**src/rtl/ir_pkg.sv**
```systemverilog
// Shared types and mode encodings for the chunked instruction register.
package ir_pkg;
  typedef enum logic [1:0] {EMPTY, FILLING, FULL} ir_state_e;
  localparam logic IR_MODE_ADDR = 1'b0;
  localparam logic IR_MODE_SEQ  = 1'b1;
endpackage

```
**src/rtl/ir_chunk_buffer.sv**
```systemverilog
// One chunk buffer: data, written-mask and sequential pointer, with clear/restart/transfer.
// The o_nxt_* outputs show the state after this cycle's write only, so a peer buffer can take them.
module ir_chunk_buffer
  import ir_pkg::*;
#(
  parameter int CHUNK_W    = 8,
  parameter int NUM_CHUNKS = 2,
  localparam int SEL_W     = $clog2(NUM_CHUNKS)
) (
  input  logic                                i_clk,
  input  logic                                i_rst,
  input  logic                                i_clear,
  input  logic                                i_restart,
  input  logic                                i_xfer,
  input  logic                                i_wr,
  input  logic                                i_mode,
  input  logic [SEL_W-1:0]                    i_sel,
  input  logic [CHUNK_W-1:0]                  i_data,
  input  logic [NUM_CHUNKS-1:0][CHUNK_W-1:0]  i_xfer_data,
  input  logic [NUM_CHUNKS-1:0]               i_xfer_mask,
  input  logic [SEL_W-1:0]                    i_xfer_ptr,
  output logic [NUM_CHUNKS-1:0][CHUNK_W-1:0]  o_data,
  output logic [NUM_CHUNKS-1:0]               o_mask,
  output logic [SEL_W-1:0]                    o_ptr,
  output logic [NUM_CHUNKS-1:0][CHUNK_W-1:0]  o_nxt_data,
  output logic [NUM_CHUNKS-1:0]               o_nxt_mask,
  output logic [SEL_W-1:0]                    o_nxt_ptr,
  output logic                                o_complete
);
  logic [NUM_CHUNKS-1:0][CHUNK_W-1:0] r_data;
  logic [NUM_CHUNKS-1:0]              r_mask;
  logic [SEL_W-1:0]                   r_ptr;
  logic [SEL_W-1:0]                   w_idx;

  always_comb begin
    w_idx      = (i_mode == IR_MODE_SEQ) ? r_ptr : i_sel;
    o_nxt_data = r_data;
    o_nxt_mask = r_mask;
    o_nxt_ptr  = r_ptr;
    if (i_wr && (32'(w_idx) < NUM_CHUNKS)) begin
      o_nxt_data[w_idx] = i_data;
      o_nxt_mask[w_idx] = 1'b1;
    end
    if (i_wr && (i_mode == IR_MODE_SEQ))
      o_nxt_ptr = (32'(r_ptr) == NUM_CHUNKS - 1) ? '0 : r_ptr + SEL_W'(1);
  end

  always_ff @(posedge i_clk or posedge i_rst) begin
    if (i_rst) begin
      r_data <= '0;
      r_mask <= '0;
      r_ptr  <= '0;
    end else if (i_clear) begin
      r_data <= '0;
      r_mask <= '0;
      r_ptr  <= '0;
    end else if (i_xfer) begin
      // Only written chunks move; unwritten ones keep the previous instruction's bytes.
      for (int k = 0; k < NUM_CHUNKS; k++)
        if (i_xfer_mask[k]) r_data[k] <= i_xfer_data[k];
      r_mask <= i_xfer_mask;
      r_ptr  <= i_xfer_ptr;
    end else if (i_restart) begin
      r_mask <= '0;
      r_ptr  <= '0;
    end else begin
      r_data <= o_nxt_data;
      r_mask <= o_nxt_mask;
      r_ptr  <= o_nxt_ptr;
    end
  end

  assign o_data     = r_data;
  assign o_mask     = r_mask;
  assign o_ptr      = r_ptr;
  assign o_complete = &r_mask;
endmodule

```
**src/rtl/chunked_instruction_register.sv**
```systemverilog
// Assembles an IR_W-bit instruction from CHUNK_W-bit transfers, handed off via valid/consume.
// Define IR_PREFETCH_EN to add a shadow buffer that accepts writes while the main one is full.
module chunked_instruction_register
  import ir_pkg::*;
#(
  parameter int CHUNK_W    = 8,
  parameter int NUM_CHUNKS = 2,
  localparam int SEL_W     = $clog2(NUM_CHUNKS),
  localparam int IR_W      = CHUNK_W * NUM_CHUNKS
) (
  input  logic               i_clk,
  input  logic               i_rst,
  input  logic [CHUNK_W-1:0] i_data,
  input  logic               i_write,
  input  logic [SEL_W-1:0]   i_sel,
  input  logic               i_mode,
  input  logic               i_clear,
  input  logic               i_consume,
  output logic [IR_W-1:0]    o_ir_out,
  output logic               o_valid,
  output logic [SEL_W-1:0]   o_chunk_ptr,
  output logic               o_overrun
);
  ir_state_e r_state;
  logic      r_valid, r_overrun;

  logic w_full, w_consume, w_drop, w_main_wr, w_main_xfer, w_main_restart;
  logic [NUM_CHUNKS-1:0][CHUNK_W-1:0] w_main_data, w_main_nxt_data, w_xfer_data;
  logic [NUM_CHUNKS-1:0]              w_main_mask, w_main_nxt_mask, w_xfer_mask, w_next_mask;
  logic [SEL_W-1:0]                   w_main_ptr, w_main_nxt_ptr, w_xfer_ptr;
  logic                               w_main_complete;

  assign w_full    = (r_state == FULL);
  assign w_consume = i_consume && w_full;
  assign w_main_wr = i_write && !w_full;

  ir_chunk_buffer #(.CHUNK_W(CHUNK_W), .NUM_CHUNKS(NUM_CHUNKS)) u_main (
    .i_clk(i_clk), .i_rst(i_rst), .i_clear(i_clear), .i_restart(w_main_restart),
    .i_xfer(w_main_xfer), .i_wr(w_main_wr), .i_mode(i_mode), .i_sel(i_sel), .i_data(i_data),
    .i_xfer_data(w_xfer_data), .i_xfer_mask(w_xfer_mask), .i_xfer_ptr(w_xfer_ptr),
    .o_data(w_main_data), .o_mask(w_main_mask), .o_ptr(w_main_ptr),
    .o_nxt_data(w_main_nxt_data), .o_nxt_mask(w_main_nxt_mask), .o_nxt_ptr(w_main_nxt_ptr),
    .o_complete(w_main_complete)
  );

`ifdef IR_PREFETCH_EN
  logic w_sh_wr, w_sh_complete;
  logic [NUM_CHUNKS-1:0][CHUNK_W-1:0] w_sh_data;
  logic [NUM_CHUNKS-1:0]              w_sh_mask;
  logic [SEL_W-1:0]                   w_sh_ptr;

  // A full shadow still takes a write in the consume cycle; it lands in main via the transfer.
  assign w_sh_wr = i_write && w_full && (!w_sh_complete || w_consume);
  assign w_drop  = i_write && w_full && w_sh_complete && !w_consume;

  ir_chunk_buffer #(.CHUNK_W(CHUNK_W), .NUM_CHUNKS(NUM_CHUNKS)) u_shadow (
    .i_clk(i_clk), .i_rst(i_rst), .i_clear(i_clear), .i_restart(w_consume),
    .i_xfer(1'b0), .i_wr(w_sh_wr), .i_mode(i_mode), .i_sel(i_sel), .i_data(i_data),
    .i_xfer_data('0), .i_xfer_mask('0), .i_xfer_ptr('0),
    .o_data(w_sh_data), .o_mask(w_sh_mask), .o_ptr(w_sh_ptr),
    .o_nxt_data(w_xfer_data), .o_nxt_mask(w_xfer_mask), .o_nxt_ptr(w_xfer_ptr),
    .o_complete(w_sh_complete)
  );

  assign w_main_xfer    = w_consume;
  assign w_main_restart = 1'b0;
  assign w_next_mask    = w_consume ? w_xfer_mask : w_main_nxt_mask;

  logic w_unused;
  assign w_unused = ^{w_main_mask, w_main_nxt_data, w_main_nxt_ptr, w_main_complete,
                      w_sh_data, w_sh_mask, w_sh_ptr};
`else
  assign w_drop         = i_write && w_full;
  assign w_main_xfer    = 1'b0;
  assign w_main_restart = w_consume;
  assign w_xfer_data    = '0;
  assign w_xfer_mask    = '0;
  assign w_xfer_ptr     = '0;
  assign w_next_mask    = w_consume ? '0 : w_main_nxt_mask;

  logic w_unused;
  assign w_unused = ^{w_main_mask, w_main_nxt_data, w_main_nxt_ptr, w_main_complete};
`endif

  always_ff @(posedge i_clk or posedge i_rst) begin
    if (i_rst) begin
      r_state   <= EMPTY;
      r_valid   <= 1'b0;
      r_overrun <= 1'b0;
    end else if (i_clear) begin
      r_state   <= EMPTY;
      r_valid   <= 1'b0;
      r_overrun <= 1'b0;
    end else begin
      if (&w_next_mask)      r_state <= FULL;
      else if (|w_next_mask) r_state <= FILLING;
      else                   r_state <= EMPTY;
      r_valid <= &w_next_mask;
      if (w_drop) r_overrun <= 1'b1;
    end
  end

  assign o_ir_out    = w_main_data;
  assign o_valid     = r_valid;
  assign o_chunk_ptr = w_main_ptr;
  assign o_overrun   = r_overrun;
endmodule

```
**config.mk**
```make
export PLATFORM = ihp-sg13g2
export DESIGN_NAME = chunked_instruction_register
export DESIGN_NICKNAME = d
export VERILOG_FILES = /design/src/rtl/ir_pkg.sv /design/src/rtl/ir_chunk_buffer.sv /design/src/rtl/chunked_instruction_register.sv
export SDC_FILE = /design/constraint.sdc
export NUM_CORES = 1
export LEC_CHECK = 0
export CAP_MARGIN = 20
export CORE_AREA = 20 20 83 86
export DETAILED_ROUTE_END_ITERATION = 10
export DIE_AREA = 0 0 103 106
export DONT_BUFFER_PORTS = 1
export GPL_TIMING_DRIVEN = 1
export PLACE_DENSITY = 0.7
export SYNTH_ARGS = -nofsm -noshare
export SYNTH_HDL_FRONTEND = slang
export SYNTH_SLANG_ARGS = --single-unit
```
**constraint.sdc**
```tcl
create_clock -name i_clk -period 3.5 [get_ports i_clk]
set_clock_uncertainty 0.15 [all_clocks]
set_input_delay 1.05 -clock i_clk [delete_from_list [all_inputs] [get_ports i_clk]]
set_output_delay 1.05 -clock i_clk [all_outputs]
set_load 0.005 [all_outputs]
```
== Word-level counts from Yosys, hierarchy flattened ==
Index checks and enable logic that the tools add are counted.
W data, S select, Z words.

* Logic and storage cells: 47
* Register bits: 23
* Bits of input ports: 15
* Output and inout bits: 19

* Magnitude comparators: 2
* Mux-type cells: 22
* Equal/unequal tests: 2
* $add $sub $neg: 1
* Reductions and logical operators: 12
* Bitwise operators: 1

{| class="wikitable"
|+ Operator list
! operator !! number
|-
| $mux W16 || 3
|-
| $bwmux W16 || 1
|-
| $mux W1 || 10
|-
| $mux W2 || 5
|-
| $demux W8 S1 || 1
|-
| $mux W8 || 1
|-
| $logic_and A1 B1 Y1 || 5
|-
| $reduce_and A2 Y1 || 2
|-
| $reduce_bool A2 Y1 || 2
|-
| $reduce_bool A3 Y1 || 1
|-
| $eq A2 B2 Y1 const B || 1
|-
| $lt A1 B2 Y1 const B || 1
|-
| $ne A2 B2 Y1 const B || 1
|-
| $or A2 B2 Y2 || 1
|-
| $reduce_or A2 Y1 || 1
|-
| $add A1 B1 Y1 const B || 1
|-
| $demux W1 S1 || 1
|-
| $ge A1 B1 Y1 const B || 1
|-
| $logic_not A1 Y1 || 1
|}

== Logic depth before layout (Yosys ltp) ==
Gate-level depths: netlist (run 1).

* Word-level depth: 12
* Mapped depth: 5
* Gate-level depth less buffers: 4

== Cells and area by module ==
A second synthesis (run 1) with hierarchy kept.

* Cells, all modules: 129
* Area total of the unflattened synthesis: 2451.2 um2

{| class="wikitable"
|+ Modules (own cells, without submodules)
! module !! cells an instance !! sequential area each (um2) !! area an instance (um2) !! instances
|-
| ir_chunk_buffer || 113 || 930.8 || 2180.9 || 1
|-
| chunked_instruction_register || 16 || 147.0 || 270.3 || 1
|}

== Least setup slack after synthesis (run 1) ==
Ideal clock, no wire load.

* Kind: input-to-reg
* From: input port i_mode
* To: register u_main.r_data, in the netlist u_main.o_data[0]
* Path slack: 1.584 ns
* Stages: 5
* Data required time: 3.224 ns
* Buffers on the path: 1
* Data arrival time: 1.640 ns
* Library setup time: 0.126 ns
* Path through: mux2_2 nor3_2 buf_8 nand2b_1 a21oi_1

* Word-level cells in the longest chain between the ends: 9
* Elaborated cells between the ends (all ways): 10
* Classes of those cells: 2 x order compare; 7 x mux; 1 x reduce/logical

{| class="wikitable"
|+ Ends and longest elaborated chain
! element !! RTL line !! RTL
|-
| start, declared || chunked_instruction_register.sv:16 || <nowiki>input logic i_mode,</nowiki>
|-
| $mux W1 (*) || ir_chunk_buffer.sv:36 || <nowiki>w_idx = (i_mode == IR_MODE_SEQ) ? r_ptr : i_sel;</nowiki>
|-
| $lt A1 B2 Y1 (not written as such) / $ge A1 B1 Y1 (equally long branches) || ir_chunk_buffer.sv:41 || <nowiki>o_nxt_data[w_idx] = i_data;</nowiki>
|-
| $logic_and A1 B1 Y1 (not written as such) || ir_chunk_buffer.sv:41 ||
|-
| $mux W8 (not written as such) || ir_chunk_buffer.sv:41 ||
|-
| $demux W8 S1 (*) || ir_chunk_buffer.sv:41 ||
|-
| $bwmux W16 (*) || ir_chunk_buffer.sv:41 ||
|-
| $mux W16 (*) || ir_chunk_buffer.sv:40 || <nowiki>if (i_wr && (32'(w_idx) < NUM_CHUNKS)) begin</nowiki>
|-
| $mux W16 (*) || ir_chunk_buffer.sv:63 || <nowiki>end else if (i_restart) begin</nowiki>
|-
| $mux W16 (*) || ir_chunk_buffer.sv:53 || <nowiki>end else if (i_clear) begin</nowiki>
|-
| end signal, assigned by index || ir_chunk_buffer.sv:60 || <nowiki>if (i_xfer_mask[k]) r_data[k] <= i_xfer_data[k];</nowiki>
|-
| end signal, assigned || ir_chunk_buffer.sv:67 || <nowiki>r_data <= o_nxt_data;</nowiki>
|-
| end, declared || ir_chunk_buffer.sv:30 || <nowiki>logic [NUM_CHUNKS-1:0][CHUNK_W-1:0] r_data;</nowiki>
|}

Mark *: on every way between the ends. The rest lies on a longest branch, timed or not. The select of a mux whose other input is x is not followed.
A chain may end at the register's enable or synchronous reset.

== Worst setup path after layout (run 1) ==
Ends and elaborated chain as after synthesis.

==> results of run 1 <==
## cell usage in the layout (no fill, tap or decap), types with 2 or more instances in the layout
cell type / synthesis / routed
buf_1: 4 / 7
nand2b_1: 9 / 9
nor3_2: 2 / 2
dfrbpq_1: 22 / 22
nor2_1: 5 / 5
buf_2: 0 / 5
a21oi_1: 19 / 19
inv_1: 2 / 4
nand3_1: 2 / 2
nand2_1: 25 / 25
## worst paths after layout
| kind | start | depth (start not counted) | slack, ps | end |
|---|---|---|---|---|
| max | i_mode | 6 | 1560 | u_main.o_data[0] |
| min | u_main.o_data[13] | 2 | 160 | u_main.o_data[13] |
| max reg2reg | r_state[1] | 6 | 2180 | u_main.o_data[0] |
| min reg2reg | u_main.o_data[13] | 2 | 160 | u_main.o_data[13] |
| max in group asynchronous | i_rst | 3 | 1840 | o_overrun |
| min in group asynchronous | i_rst | 1 | 880 | u_main.o_data[15] |
## sequential cells by signal (all words and copies together) (netlist names)
name and flops:
u_main.o_data 16, o_overrun 1, r_state 2, u_main.o_mask 2
u_main.o_ptr 1
## report_power, final
part / switching [mW] / internal (mW)
Clock: 0.0515 / 0.0303
Combinational: 0.0182 / 0.0145
Sequential: 0.00766 / 0.357
Total: 0.0773 / 0.401
## kinds of logic after synthesis
family / Yosys count
flip-flops: 22
XOR/XNOR: 1
AND/OR/NAND/NOR: 49
AO/OA/AOI/OAI: 20
buffers and inverters: 7
multiplexers: 1
## per-layer routing
metal / vias to the layer above / track usage, %
Metal1: 363 / -
Metal2: 316 / 12.6
Metal3: 12 / 6.62
Metal4: 0 / 0
Metal5: - / 0
## through the flow
step / instances / util, % / hold WS, ps / area (um2) / power, mW
2_1_floorplan: 100 / - / 119 / 1780 / 0.397
3_3_place_gp: 102 / 47.1 / 152 / 1780 / 0.402
3_5_place_dp: 102 / 47.1 / 154 / 1780 / 0.404
4_1_cts: 109 / 48.6 / 171 / 1830 / 0.482
5_1_grt: 109 / 48.6 / 186 / 1830 / 0.496
6_report: 109 / 48.6 / 161 / 1830 / 0.479
## area by class of cell
class	count	area, um2
clock buffers	5	45.4
fillers	231	1940
multi-input cells	71	637
repair buffers	7	50.8
inverters	2	10.9
clock inverters	2	10.9
flip-flops and latches	22	1080
## worst max-delay path, delay by kind of cell
kind                   cells  cell delay, ps
buffers and inverters      2             340
and+or+nand+nor            2             240
muxes                      1             180
AOI/OAI and AO/OA          1              60
==> results.yml, run 1 <==
detailed_routing:
  drt_iter0_markers: 25
  dr_wl_metal3_mm: 1.42
  antenna_left: 0
  wl_per_cell_um: 31.2
  top_layer_used: "Metal4"
  metal2_length_mm: 1.90
  drtPass1Iterations: 4
  metal4WireLength_um: 74
  vias: 691
  finalWirelength_mm: 3.40
  drc: 0
  vias_per_cell: 6.34
timing:
  rsz0062_at_grt: "no"
  fmax_ghz: 0.515
  hold_viol: 0
  drv_fanout: 0
  slew_violations: 0
  fin_crit_sh_pct: 55.4
  relSlewSlack_pct: 91.0
  period_needed_ps: 1940
  finalSetupViolations: 0
  worstMarginPinSlew_ps: 224
  setup_slack_ps: 1560
  tns_ps: 0
hold_path:
  hold_class: "flop to flop"
synth:
  synthTopCellsByArea: "dfrbpq_1, nand2_1, a21oi_1, nand2b_1, nor2_1"
  synth_cell_type_count: 19
  synth_mux_area_share_pct: 1.12
  avgSynthCellArea_um2: 17.8
  synth.most_common_cell: "nand2_1"
  synth_commonest_cells: "nand2_1, dfrbpq_1, a21oi_1"
  synth_comb_area_leader: "simple AND/OR/NAND/NOR gates"
  synth_xor_area_share_pct: 0.816
  yosysTopAreaCellShare_pct: 60.6
  yosysWarningCount: 1
  synth_compound_area_share_pct: 10.4
  syn_area_um2: 1780
  yosys.area_share.simple_pct: 23.5
  synth_seq_area_share_pct: 60.6
  synth_nets: 115
  synth_largest_area_cell: "dfrbpq_1"
  ys.flop_type: "dfrbpq_1"
  ys_ff_latch: 22
  syn_inst: 100
die:
  num_rows: 16
  die_area_um2: 10900
  io_pins: 34
  start_util_pct: 47.1
  die_h_um: 106
  tap-cell-count: 0
  die_w_um: 103
  core_area_um2: 3770
worst_setup_path:
  critPathSlowestCell: "mux2_2"
  cp_cell_sequence: "mux2_2 > nor3_2 > buf_1 > buf_1 > nand2b_1 > a21oi_1"
  critPathKind: "input port to flop"
  critPathCaptureType: "flop"
  critPathLaunchType: "input port"
  worstPathArrival_ps: 1870
  worstPathMaxFanout: 8
  crit_top_cell: "buf_1"
  required_ps: 3430
  cpPeakStageDelay_ps: 180
clock_tree:
  h-tree-depth: 2
  hold_buffers: 0
  path_clk_slew_ps: 60
  clock_latency_ps: 190
  clock_path_buffers: 2
  cts_resized: 0
  cts_made_buffers: 5
  cts_tree: "done"
  cts-root-buf: "buf_2"
  postCtsSetupBuffers: 0
  numClockSinks: 22
finish:
  layout-drive-gt1-share_pct: 8.26
  antennaDiodeCount: 0
  area_delta_synth_final_pct: 3.06
  nets: 124
power_and_ir_drop:
  vdd_ir_drop_max_uv: 1990
  powerDensity_nw_per_um2: 261
  p_leak_nw: 126
place:
  portBuffers: 0
  post-place-ws_ps: 1370
  hpwl_mm: 2.68
  gp_congestion: 0.498
job:
  drv_cap: 0
grt:
  antenna_found_initial: 0
  grt_pass1_wl_mm: 5.05
  grt_pass1_vias: 672
  grt_usage_pct: 4.59
  grt_max_degree: 19
  overflow: 0
status:
  status: "finished, final reports clean"
Power figures use the tool's default switching activity.
==> run 2: changes to the inputs <==
--- a/config.mk
+++ b/config.mk
@@ -11,7 +11,7 @@
 export DIE_AREA = 0 0 103 106
 export DONT_BUFFER_PORTS = 1
 export GPL_TIMING_DRIVEN = 1
-export PLACE_DENSITY = 0.7
+export PLACE_DENSITY = 0.73
 export SYNTH_ARGS = -nofsm -noshare
 export SYNTH_HDL_FRONTEND = slang
 export SYNTH_SLANG_ARGS = --single-unit
==> constraint.sdc (replaced) <==
create_clock -name i_clk -period 1.6 [get_ports i_clk]
set_clock_uncertainty 0.15 [all_clocks]
set_input_delay 0.48 -clock i_clk [delete_from_list [all_inputs] [get_ports i_clk]]
set_output_delay 0.48 -clock i_clk [all_outputs]
set_load 0.005 [all_outputs]
==> results.yml, run 2 (same netlist as run 1, synthesis figures left out) <==
die:
  die_w_um: 103
  io_pins: 34
  tap-cell-count: 0
  core_area_um2: 3770
  start_util_pct: 47.1
  die_area_um2: 10900
  die_h_um: 106
  num_rows: 16
clock_tree:
  cts_tree: "done"
  clock_latency_ps: 200
  hold_buffers: 0
  cts-root-buf: "buf_2"
  h-tree-depth: 2
  path_clk_slew_ps: 60
  clock_path_buffers: 2
  cts_resized: 0
  numClockSinks: 22
  postCtsSetupBuffers: 0
  cts_made_buffers: 5
timing:
  worstMarginPinSlew_ps: 247
  tns_ps: 0
  slew_violations: 0
  period_needed_ps: 1230
  drv_fanout: 0
  whs_ps: 170
  fin_crit_sh_pct: 76.8
  fmax_ghz: 0.813
  relSlewSlack_pct: 90.2
  hold_viol: 0
  finalSetupViolations: 0
  rsz0062_at_grt: "no"
finish:
  num-fill-cells: 221
  nets: 123
  seqCellArea_um2: 1080
  area_delta_synth_final_pct: 2.96
  largest_reg_flops: 16
  layout_commonest_cell: "nand2_1"
  layout-drive-gt1-share_pct: 11.1
  antennaDiodeCount: 0
  multi_input_comb_area_um2: 637
  final_cell_mix: "nand2_1, dfrbpq_1, a21oi_1, nand2b_1, buf_2"
job:
  drv_cap: 0
detailed_routing:
  vias_per_cell: 6.54
  antenna_left: 0
  dr_wl_metal3_mm: 1.49
  metal2_length_mm: 1.84
  wl_per_cell_um: 31.3
  drt_iter0_markers: 90
  vias: 706
  metal4WireLength_um: 50
  finalWirelength_mm: 3.38
  drc: 0
  drtPass1Iterations: 4
grt:
  overflow: 0
  grt_usage_pct: 4.50
  grt_pass1_vias: 716
  grt_max_degree: 19
  grt_pass1_wl_mm: 5.08
  antenna_found_initial: 0
worst_setup_path:
  worstPathArrival_ps: 1150
  required_ps: 1520
  worstPathMaxFanout: 6
  critPathLaunchType: "input port"
  critPathKind: "input port to flop"
  critPathCaptureType: "flop"
place:
  portBuffers: 0
  gp_congestion: 0.499
  hpwl_mm: 2.69
power_and_ir_drop:
  p_leak_nw: 128
  vdd_ir_drop_max_uv: 4660
  powerDensity_nw_per_um2: 573
hold_path:
  hold_class: "flop to flop"
status:
  status: "finished, final reports clean"
==> run 2: changes by cell type in the layout (fill, tap and decap cells not counted) <==
cell / before / now
buf_1: 7 / 3
buf_2: 5 / 8
==> run 2: area by class of cell <==
class	count	area share (%)
clock buffer	5	2.48
clock inverter	2	0.595
inverter	2	0.595
multi-input combinational	71	34.8
sequential	22	58.9
timing repair buffer	6	2.68
==> run 2: path summary, 6_finish.rpt <==
check / from / to / slack [ps] / depth (start not counted)
max in group asynchronous: i_rst / u_main.o_data[1] / 650 / 2
worst min-delay path: u_main.o_data[6] / u_main.o_data[6] / 170 / 2
worst min register to register: u_main.o_data[6] / u_main.o_data[6] / 170 / 2
min in group asynchronous: i_rst / u_main.o_data[15] / 440 / 1
worst max register to register: u_main.o_ptr / u_main.o_data[5] / 440 / 5
worst max-delay path: i_mode / u_main.o_data[5] / 370 / 5
==> run 2: report_power, final <==
part | switching [mW] | total [mW] | internal, mW
registers | 0.0167 | 0.797 | 0.780
clock network | 0.115 | 0.182 | 0.0663
logic | 0.0391 | 0.0714 | 0.0323
total | 0.171 | 1.05 | 0.879
==> run 2: metrics by stage <==
step	cell area [um2]	total power [mW]	setup slack (ps)	utilization, %	cells
after floorplan	1780	0.869	254	-	100
after global placement	1770	0.880	165	47.0	101
after detailed placement	1770	0.884	151	47.0	101
after CTS	1830	1.06	367	48.5	108
after global routing	1830	1.08	329	48.5	108
final	1830	1.05	371	48.5	108
==> run 2: per-layer routing <==
metal   vias up  global-route usage (%)  part of all wire, %
Metal5        -                       0                 0.18
Metal4        2                       0                  1.5
Metal3       15                    6.62                   44
Metal2      328                    12.2                   54
Metal1      361                       -                    -
==> run 2: worst max-delay path: stages <==
cell and delay, ps:
mux2_2 190, nor3_2 170, buf_1 170, nand2_1 80, a21oi_1 70
==> run 3: changes to the inputs <==
--- a/config.mk
+++ b/config.mk
@@ -5,13 +5,14 @@
 export SDC_FILE = /design/constraint.sdc
 export NUM_CORES = 1
 export LEC_CHECK = 0
+export ABC_AREA = 1
 export CAP_MARGIN = 20
 export CORE_AREA = 20 20 83 86
 export DETAILED_ROUTE_END_ITERATION = 10
 export DIE_AREA = 0 0 103 106
 export DONT_BUFFER_PORTS = 1
 export GPL_TIMING_DRIVEN = 1
-export PLACE_DENSITY = 0.73
+export PLACE_DENSITY = 0.7
 export SYNTH_ARGS = -nofsm -noshare
 export SYNTH_HDL_FRONTEND = slang
 export SYNTH_SLANG_ARGS = --single-unit
==> constraint.sdc (replaced) <==
create_clock -name i_clk -period 1.2 [get_ports i_clk]
set_clock_uncertainty 0.15 [all_clocks]
set_input_delay 0.36 -clock i_clk [delete_from_list [all_inputs] [get_ports i_clk]]
set_output_delay 0.36 -clock i_clk [all_outputs]
set_load 0.005 [all_outputs]
==> results.yml, run 3 <==
clock_tree:
  path_clk_slew_ps: 60
  numClockSinks: 22
  hold_buffers: 0
  cts-root-buf: "buf_2"
  cts_resized: 0
  cts_made_buffers: 5
  clock_path_buffers: 2
  cts_tree: "done"
  h-tree-depth: 2
  postCtsSetupBuffers: 0
  clock_latency_ps: 180
synth:
  synth.most_common_cell: "inv_1"
  synth_seq_area_share_pct: 61.2
  syn_inst: 110
  synth_cell_type_count: 14
  yosysTopAreaCellShare_pct: 61.2
  synth_largest_area_cell: "dfrbpq_1"
  yosysWarningCount: 1
  avgSynthCellArea_um2: 16.0
  syn_area_um2: 1760
  synth_nets: 125
  synthTopCellsByArea: "dfrbpq_1, nand2_1, o21ai_1, inv_1, nand2_2"
  synth_commonest_cells: "inv_1, nand2_1, dfrbpq_1"
  ys.flop_type: "dfrbpq_1"
  ys_ff_latch: 22
finish:
  stdcell_area_um2: 1840
  num-fill-cells: 239
  layout_commonest_cell: "inv_1"
  area_delta_synth_final_pct: 4.43
  antennaDiodeCount: 0
  final_cell_mix: "inv_1, nand2_1, dfrbpq_1, o21ai_1, nand2_2"
  nets: 135
  fin_util_pct: 48.7
  largest_reg_flops: 16
  layout-drive-gt1-share_pct: 14.2
timing:
  period_needed_ps: 1030
  finalSetupViolations: 0
  hold_viol: 0
  worstMarginPinSlew_ps: 223
  tns_ps: 0
  rsz0062_at_grt: "no"
  fin_crit_sh_pct: 86.0
  fmax_ghz: 0.970
  drv_fanout: 0
  relSlewSlack_pct: 91.1
  slew_violations: 0
worst_setup_path:
  critPathSlowestCell: "dfrbpq_1"
  critPathCaptureType: "flop"
  cp_num_buf_inv: 1
  worstPathMaxFanout: 8
  critPathKind: "flop to flop"
  critPathTopFamily: "simple AND/OR/NAND/NOR gates"
  required_ps: 1100
  cp_cell_sequence: "nand2_1 > nand2_2 > inv_2 > nand2_2 > nor2_2 > nand2_1 > o21ai_1"
  critPathLaunchType: "flop"
  worstPathArrival_ps: 930
  cpPeakStageDelay_ps: 220
grt:
  grt_max_degree: 9
  overflow: 0
  grt_pass1_vias: 690
  grt_usage_pct: 4.20
  antenna_found_initial: 0
  grt_pass1_wl_mm: 4.67
detailed_routing:
  vias_per_cell: 5.43
  finalWirelength_mm: 3.05
  drc: 0
  drt_iter0_markers: 87
  drtPass1Iterations: 4
  wl_per_cell_um: 25.4
  antenna_left: 0
  vias: 652
place:
  gp_congestion: 0.491
  hpwl_mm: 2.55
  portBuffers: 0
  placed_area_um2: 1780
die:
  start_util_pct: 46.6
  num_rows: 16
  tap-cell-count: 0
  die_w_um: 103
  io_pins: 34
  core_area_um2: 3770
  die_h_um: 106
  die_area_um2: 10900
power_and_ir_drop:
  total_power_mw: 1.37
  powerDensity_nw_per_um2: 745
  vdd_ir_drop_max_uv: 6040
  p_leak_nw: 123
job:
  drv_cap: 0
hold_path:
  hold_class: "input port to flop"
status:
  status: "finished, final reports clean"
[run 3: cell count changes after synthesis, sizes merged, moves of 4 or more]
cell / previous run / this run
inv: 2 / 27
o21ai: 0 / 17
a21oi: 19 / 5
nand2b: 9 / 0
buf: 5 / 0
nand2: 25 / 29
[run 3: path summary, 6_finish.rpt]
path                              start  slack [ps]  cells after the start           endpoint
setup reg to reg           u_main.o_ptr         170                      7   u_main.o_data[7]
setup / recovery           u_main.o_ptr         170                      7   u_main.o_data[7]
hold / removal                  i_clear          70                      1          o_overrun
max in group asynchronous         i_rst         440                      2   u_main.o_data[9]
min in group asynchronous         i_rst         400                      2  u_main.o_data[13]
hold reg to reg               o_overrun         170                      2          o_overrun
[run 3: final cells by class]
type	count	area (um2)	area share (%)
flip-flops and latches	22	1080	58.6
multi-input cells	61	526	28.6
inverters	27	156	8.49
clock buffers	5	45.4	2.47
repair buffers	3	21.8	1.18
clock inverters	2	10.9	0.592
[run 3: logic make-up after synthesis]
logic type | Yosys count | share of synthesized area (%)
AND/OR/NAND/NOR | 39 | 18.2
flip-flops | 22 | 61.2
buffers and inverters | 27 | 8.87
AO/OA/AOI/OAI | 22 | 11.6
[run 3: power by group]
part	internal [mW]	total, mW	switching, mW
clock	0.0882	0.230	0.142
sequential	1.04	1.06	0.0188
combinational	0.0253	0.0810	0.0558
[run 3: metal layers]
metal   wire, um  global-route usage (%)  part of all wire (%)  vias to the layer above
Metal4        18                       0                  0.59                        0
Metal2      1780                    11.9                    58                      277
Metal5         0                       0                     0                        -
Metal3      1250                    5.86                    41                        4
Metal1         -                       -                     -                      371
[run 3: per-stage QoR]
stage | setup WS [ps] | hold slack [ps] | instances
2_1_floorplan | 114 | 126 | 110
3_3_place_gp | 47.9 | 158 | 113
3_5_place_dp | 24.5 | 155 | 113
4_1_cts | 146 | 59.7 | 120
5_1_grt | 58.0 | 42.1 | 120
6_report | 169 | 69.1 | 120
